$ cat config.mk
export PLATFORM = asap7
export DESIGN_NAME = sp_ram_rf_sine
export DESIGN_NICKNAME = d
export VERILOG_FILES = /design/src/rtl/sp_ram_rf_sine.sv
export SDC_FILE = /design/constraint.sdc
export NUM_CORES = 2
export LEC_CHECK = 0
export ABC_AREA = 1
export BUFFER_PORTS_ARGS = -buffer_cell BUFx3_ASAP7_75t_R
export CORE_UTILIZATION = 35
export CORNER = TC
export DETAILED_ROUTE_END_ITERATION = 8
export PLACE_DENSITY_LB_ADDON = 0.1
export SLEW_MARGIN = 20
export SYNTH_ARGS = -nofsm -noshare
export SYNTH_HDL_FRONTEND = slang
export SYNTH_SLANG_ARGS = --single-unit
$ cat constraint.sdc
# times in ps, capacitances in fF
create_clock -name clk -period 440 [get_ports clk]
set_input_delay 66 -clock clk [delete_from_list [all_inputs] [get_ports clk]]
set_output_delay 66 -clock clk [all_outputs]
set_load 0.5 [all_outputs]
$ cat src/rtl/sp_ram_rf_sine.sv
// Single-port 2^ADDR_W x DATA_W register-file RAM that powers up holding one sine period.
// Define SP_RAM_SINE_RESET_RELOAD_EN to make rst also restore the sine table.
module sp_ram_rf_sine #(
    parameter int ADDR_W = 8,
    parameter int DATA_W = 8
) (
    input  logic              clk,
    input  logic              rst,
    input  logic [ADDR_W-1:0] addr,
    input  logic              we,
    input  logic [DATA_W-1:0] din,
    output logic [DATA_W-1:0] qout
);

    localparam int DEPTH = 1 << ADDR_W;

    typedef logic [DEPTH-1:0][DATA_W-1:0] table_t;

    // Offset-binary sine. The int'() cast of a real rounds half away from zero.
    function automatic table_t sine_table();
        table_t t;
        int     off;
        int     amp;
        real    two_pi;
        off    = 1 << (DATA_W - 1);
        amp    = off - 1;
        two_pi = 6.283185307179586;
        for (int i = 0; i < DEPTH; i++) begin
            t[i] = DATA_W'(off + int'(real'(amp) * $sin(two_pi * real'(i) / real'(DEPTH))));
        end
        return t;
    endfunction

    table_t sine_rom;
    table_t delta;

    assign sine_rom = sine_table();

    // Each entry is stored as its difference from the sine table, so the all-zero
    // power-up state of the registers reads back as the sine wave itself.
    always_ff @(posedge clk) begin
        // NOTE: non-blocking assignments keep the read of delta[addr] seeing the pre-edge value.
        if (rst) begin
            qout <= '0;
`ifdef SP_RAM_SINE_RESET_RELOAD_EN
            delta <= '0;
`endif
            // NOTE: without the reload option the storage array is deliberately not reset.
        end else if (we) begin
            delta[addr] <= din ^ sine_rom[addr];
            qout        <= din;
        end else begin
            qout <= sine_rom[addr] ^ delta[addr];
        end
    end

endmodule

Word-level counts from Yosys, hierarchy flattened
Memory sizes are Yosys's and may differ from the RTL's. Cells that the tools add are included.

Bits in registers: 2056. Bits in read-only memories: 2048. Input bits: 19. Word-level logic and storage cells: 272. Memories kept: 1.

Memories: (no name shown) (depth 256, width 8, read ports 1, clocked after memory_dff 0, wr ports 0, RTL line 53) `qout <= sine_rom[addr] ^ delta[addr];`.

Magnitude comparators: 2. Mux-type cells: 7. Bitwise gates (word level): 3. Reduce and logical (&&, ||, !) cells: 2.

Operator list (count): $bwmux 2048 (1); $bmux 8 s8 (1); $demux 8 s8 (1); $mux 8 (4); $xor 8x8->8 (2); $lt 8x9->1 const B (1); $ge 8x1->1 const B (1); $reduce_and 2->1 (1); $logic_and 1x1->1 (1); $not 1->1 (1).

Longest topological paths before layout
Depth in word-level cells: 5. Gate-level depth with buffers: 17. Gate-level depth less buffers: 13.

Worst setup path before layout
OpenSTA, ideal clock, no wires.

Kind: input to register. Start point: in addr[0]. End point: reg delta[133] (netlist name). Setup time: 20.1 ps. Arrival time: 402.7 ps. Slack: 17.2 ps. Stages on the path: 14. Path buffers: 3. Path through: BUFx3 > AND2x2 > NOR2x1 > OAI21x1 > OAI21x1 > INVx1 > OAI21x1 > NOR2x1 > INVx1 > AO21x1 > XOR2x2 > BUFx2 > BUFx2 > AO21x1.

Longest elaborated chain between the ends: 5. Elaborated cells on any way between the ends: 9. Those cells by class: order compare: 2; mux: 4; bitwise: 1; reduce/logical: 1; memory: 1.

RTL lines: from (decl) (RTL line 9) `input logic [ADDR_W-1:0] addr,`; parallel branches: the longest is 4 deep, another holds $mem_v2 256x8; $bwmux 2048 * (RTL line 50) `delta[addr] <= din ^ sine_rom[addr];`; to (signal, indexed assignment) (RTL line 50); to (decl) (RTL line 35) `table_t delta;`.

Mark *: on every way between the ends. The select of a mux whose other input is x is not followed. A chain may end at the register's enable or synchronous reset.

Worst setup path in the final report
Start point: in addr[0]. End point: reg qout[6].

Longest elaborated chain between the ends: 4. Elaborated cells on any way between the ends: 6. Those cells by class: mux: 4; bitwise: 1; memory: 1.

RTL lines: $mem_v2 256x8 or $bmux 8 s8 (tied branches); $mux 8 (not written as such) (RTL line 53); $xor 8x8->8 * (RTL line 53); $mux 8 * (RTL line 49) `end else if (we) begin`; to (signal assigned) (RTL line 51) `qout <= din;`; to (signal assigned) (RTL line 53); to (decl) (RTL line 12) `output logic [DATA_W-1:0] qout`.

Every way passes the cells marked *; elsewhere a longest branch is shown, timed or not. The select of a mux whose other input is x is not followed.

==> reports/summary.txt <==
CTS Root Cell: BUFx16f
final worst path period share: 0.876
WL/cell: 3.24 um
Antenna Nets Post-Route: 0
Final Hold Vio Count: 0
Final Skew: 15.5 ps
CP max FO: 52
starting density of the core: 0.352
status: finished clean
r2r startpoint: delta[1702]
share of layout cells above drive strength 1: 0.194
type of the most critical hold path: in -> reg
Synth async-reset ratio: 0
fin cells: 13100
synthesized flop and latch total: 2056
total power: 0.0139 W
DIE HEIGHT: 67.4 um
crit path DAT: 506 ps
CTS Hold Buffers Added: 34
drt via density: 7.78
max_cap viols: 0
# setup viols final: 0
CTS clock-pin slew for the worst setup and hold paths: 17 ps
Final Cell Area: 1660 um^2
DR pass1 iterations: 6
DRC: 0
LEAKAGE: 1600 nW
Initial DRC Count: 1459
Sequential Power Share: 0.440
PwrDens: 8390 nW/um^2
# nets final: 12300
Total GRT Usage: 0.109
sequential area share after synthesis: 0.401
post-synth cell types: 30
Site Rows: 241
Area growth, synth to finish: 10.8%
Data required, critical path: 560 ps
unrepaired setup endpoints after global routing: no
Filler cells: 20100
Int Pwr: 0.0102 W
clock power share: 0.394
sw power: 0.00373 W
Cell Area, Synth: 1500 um^2
most common cell after layout, fill and taps aside: NOR2x1
vias in the first global route: 89800
post_cts resized: 0
Die X: 67.4 um
Syn Area/Cell: 0.127 um^2
yosys warns: 1
Startpoint Class: input pin
Synth top area share: 0.401
Worst Min Path Start: din[4]
Slew HR: 0.271
# port buffers: 26
CTS tree: built
Setup Buffers After CTS: 0
CP Capture Type: flip-flop
Die ar.: 4540 um^2
commonest cells after routing, fill and taps aside: NOR2x1, DFFHQNx1, AOI21x1, AO21x1, NAND2x1
Net Count, Synth: 11800
Tmin final: 385 ps
Least-Margin Pin Slew: 233 ps
I/O pin count: 27
worst-case clock buffer depth: 4
hold_ws: 33.5 ps
Max Fclk: 2.59 GHz
max-slew violation count: 0
Primary FF master, synth: DFFHQNx1
Post-DP Area: 1590 um^2
largest net degree at the start of global routing: 53
GRT overflow: 0
sw frac: 0.268
Max rail drop VDD: 5680 uV
Worst-Skew Late Latency: 137 ps
routed via count: 102000
leading area contributor after synthesis: DFFHQNx1
H-tree depth: 3
TritonCTS Buffers: 124
Post-Syn Instances: 11800
post-placement cell count: 12800
Clock Sinks: 2056
core area: 4250 um^2
number of inserted diodes: 0
overall routed net length: 42400 um
Final TNS setup: 0 ps
Synth area leaders: DFFHQNx1, NOR2x1, AOI21x1
Setup CP Type: in -> reg
Final GP Congestion: 0.602
combinational share of power: 0.166
DP HPWL: 31200 um
crit path from: addr[0]
first-pass GRT wire length: 60000 um
## state kept, by name, indices dropped and copies added (netlist names)
signal and count:
delta 2048, qout 8
## cells by family after synthesis
group / share of synthesized area
flops: 0.401
simple gates: 0.239
compound gates: 0.286
xor+xnor: 0.000857
buf+inv: 0.0738
## critical path: stages
cell and delay (ps):
BUFx12 22, BUFx6f 29, BUFx6f 34, OR2x2 57, AOI21x1 15, OAI21x1 14
NAND2x1 17, OAI21x1 19, NAND2x1 34, OAI21x1 23, NAND2x1 28, NOR2x1 18
AOI21x1 15, AOI21x1 12, BUFx2 20
## routing by layer
layer	part of all wire	routed length, um	vias to the layer above	track usage
M7	0	0	-	0
M6	0	0	0	0
M5	0.014	589	0	0.0109
M4	0.070	2960	329	0.0220
M3	0.48	20500	4052	0.224
M2	0.43	18300	58500	0.273
M1	-	-	39000	-
## synth_stat cells, types with 7 or more instances
| master | count |
|---|---|
| NAND3x1 | 9 |
| AO21x1 | 1079 |
| AND2x2 | 838 |
| BUFx2 | 704 |
| INVx2 | 7 |
| BUFx5 | 33 |
| OAI21x1 | 1018 |
| AND3x1 | 60 |
| OR3x1 | 7 |
| BUFx3 | 112 |
| AOI21x1 | 1330 |
| OA21x2 | 17 |
| NOR2x1 | 2099 |
| NAND2x1 | 1024 |
| INVx1 | 908 |
| BUFx4 | 12 |
| BUFx6f | 24 |
| XOR2x2 | 7 |
| OR2x2 | 36 |
| OAI22x1 | 387 |
| DFFHQNx1 | 2056 |
## power by group through the flow
stage                     combinational [W]  sequential (W)  clock, W
after floorplan                     0.00171         0.00629         0
final                               0.00231         0.00613   0.00548
after detailed placement            0.00231         0.00631         0
after global placement              0.00231         0.00631         0
after global routing                0.00242         0.00613   0.00571
after CTS                           0.00233         0.00613   0.00554
## worst paths after layout
| path | cells past startpoint | slack, ps | to |
|---|---|---|---|
| worst max-delay path | 15 | 55 | qout[6] |
| worst min-delay path | 7 | 34 | qout[4] |
| worst max register to register | 13 | 113 | qout[6] |
| worst min register to register | 2 | 66 | delta[19] |
## layout make-up
class | instances | area, um^2 | share of cell area
well taps | 725 | 21.1 | 0.0127
clock inverters | 30 | 3.92 | 0.00236
clock buffers | 192 | 66.0 | 0.0398
flip-flops and latches | 2056 | 600 | 0.361
repair buffers | 1258 | 141 | 0.0851
inverters | 915 | 40.5 | 0.0244
multi-input cells | 7927 | 787 | 0.474
## stage by stage
stage               setup slack [ps]  utilization
CTS                             90.1        0.390
detailed placement             -54.3        0.373
global route                    56.3        0.390
global placement               -52.1        0.373
floorplan                       17.2            -
finish                          54.5        0.390
Note: power is estimated with default switching activity, not from simulation.
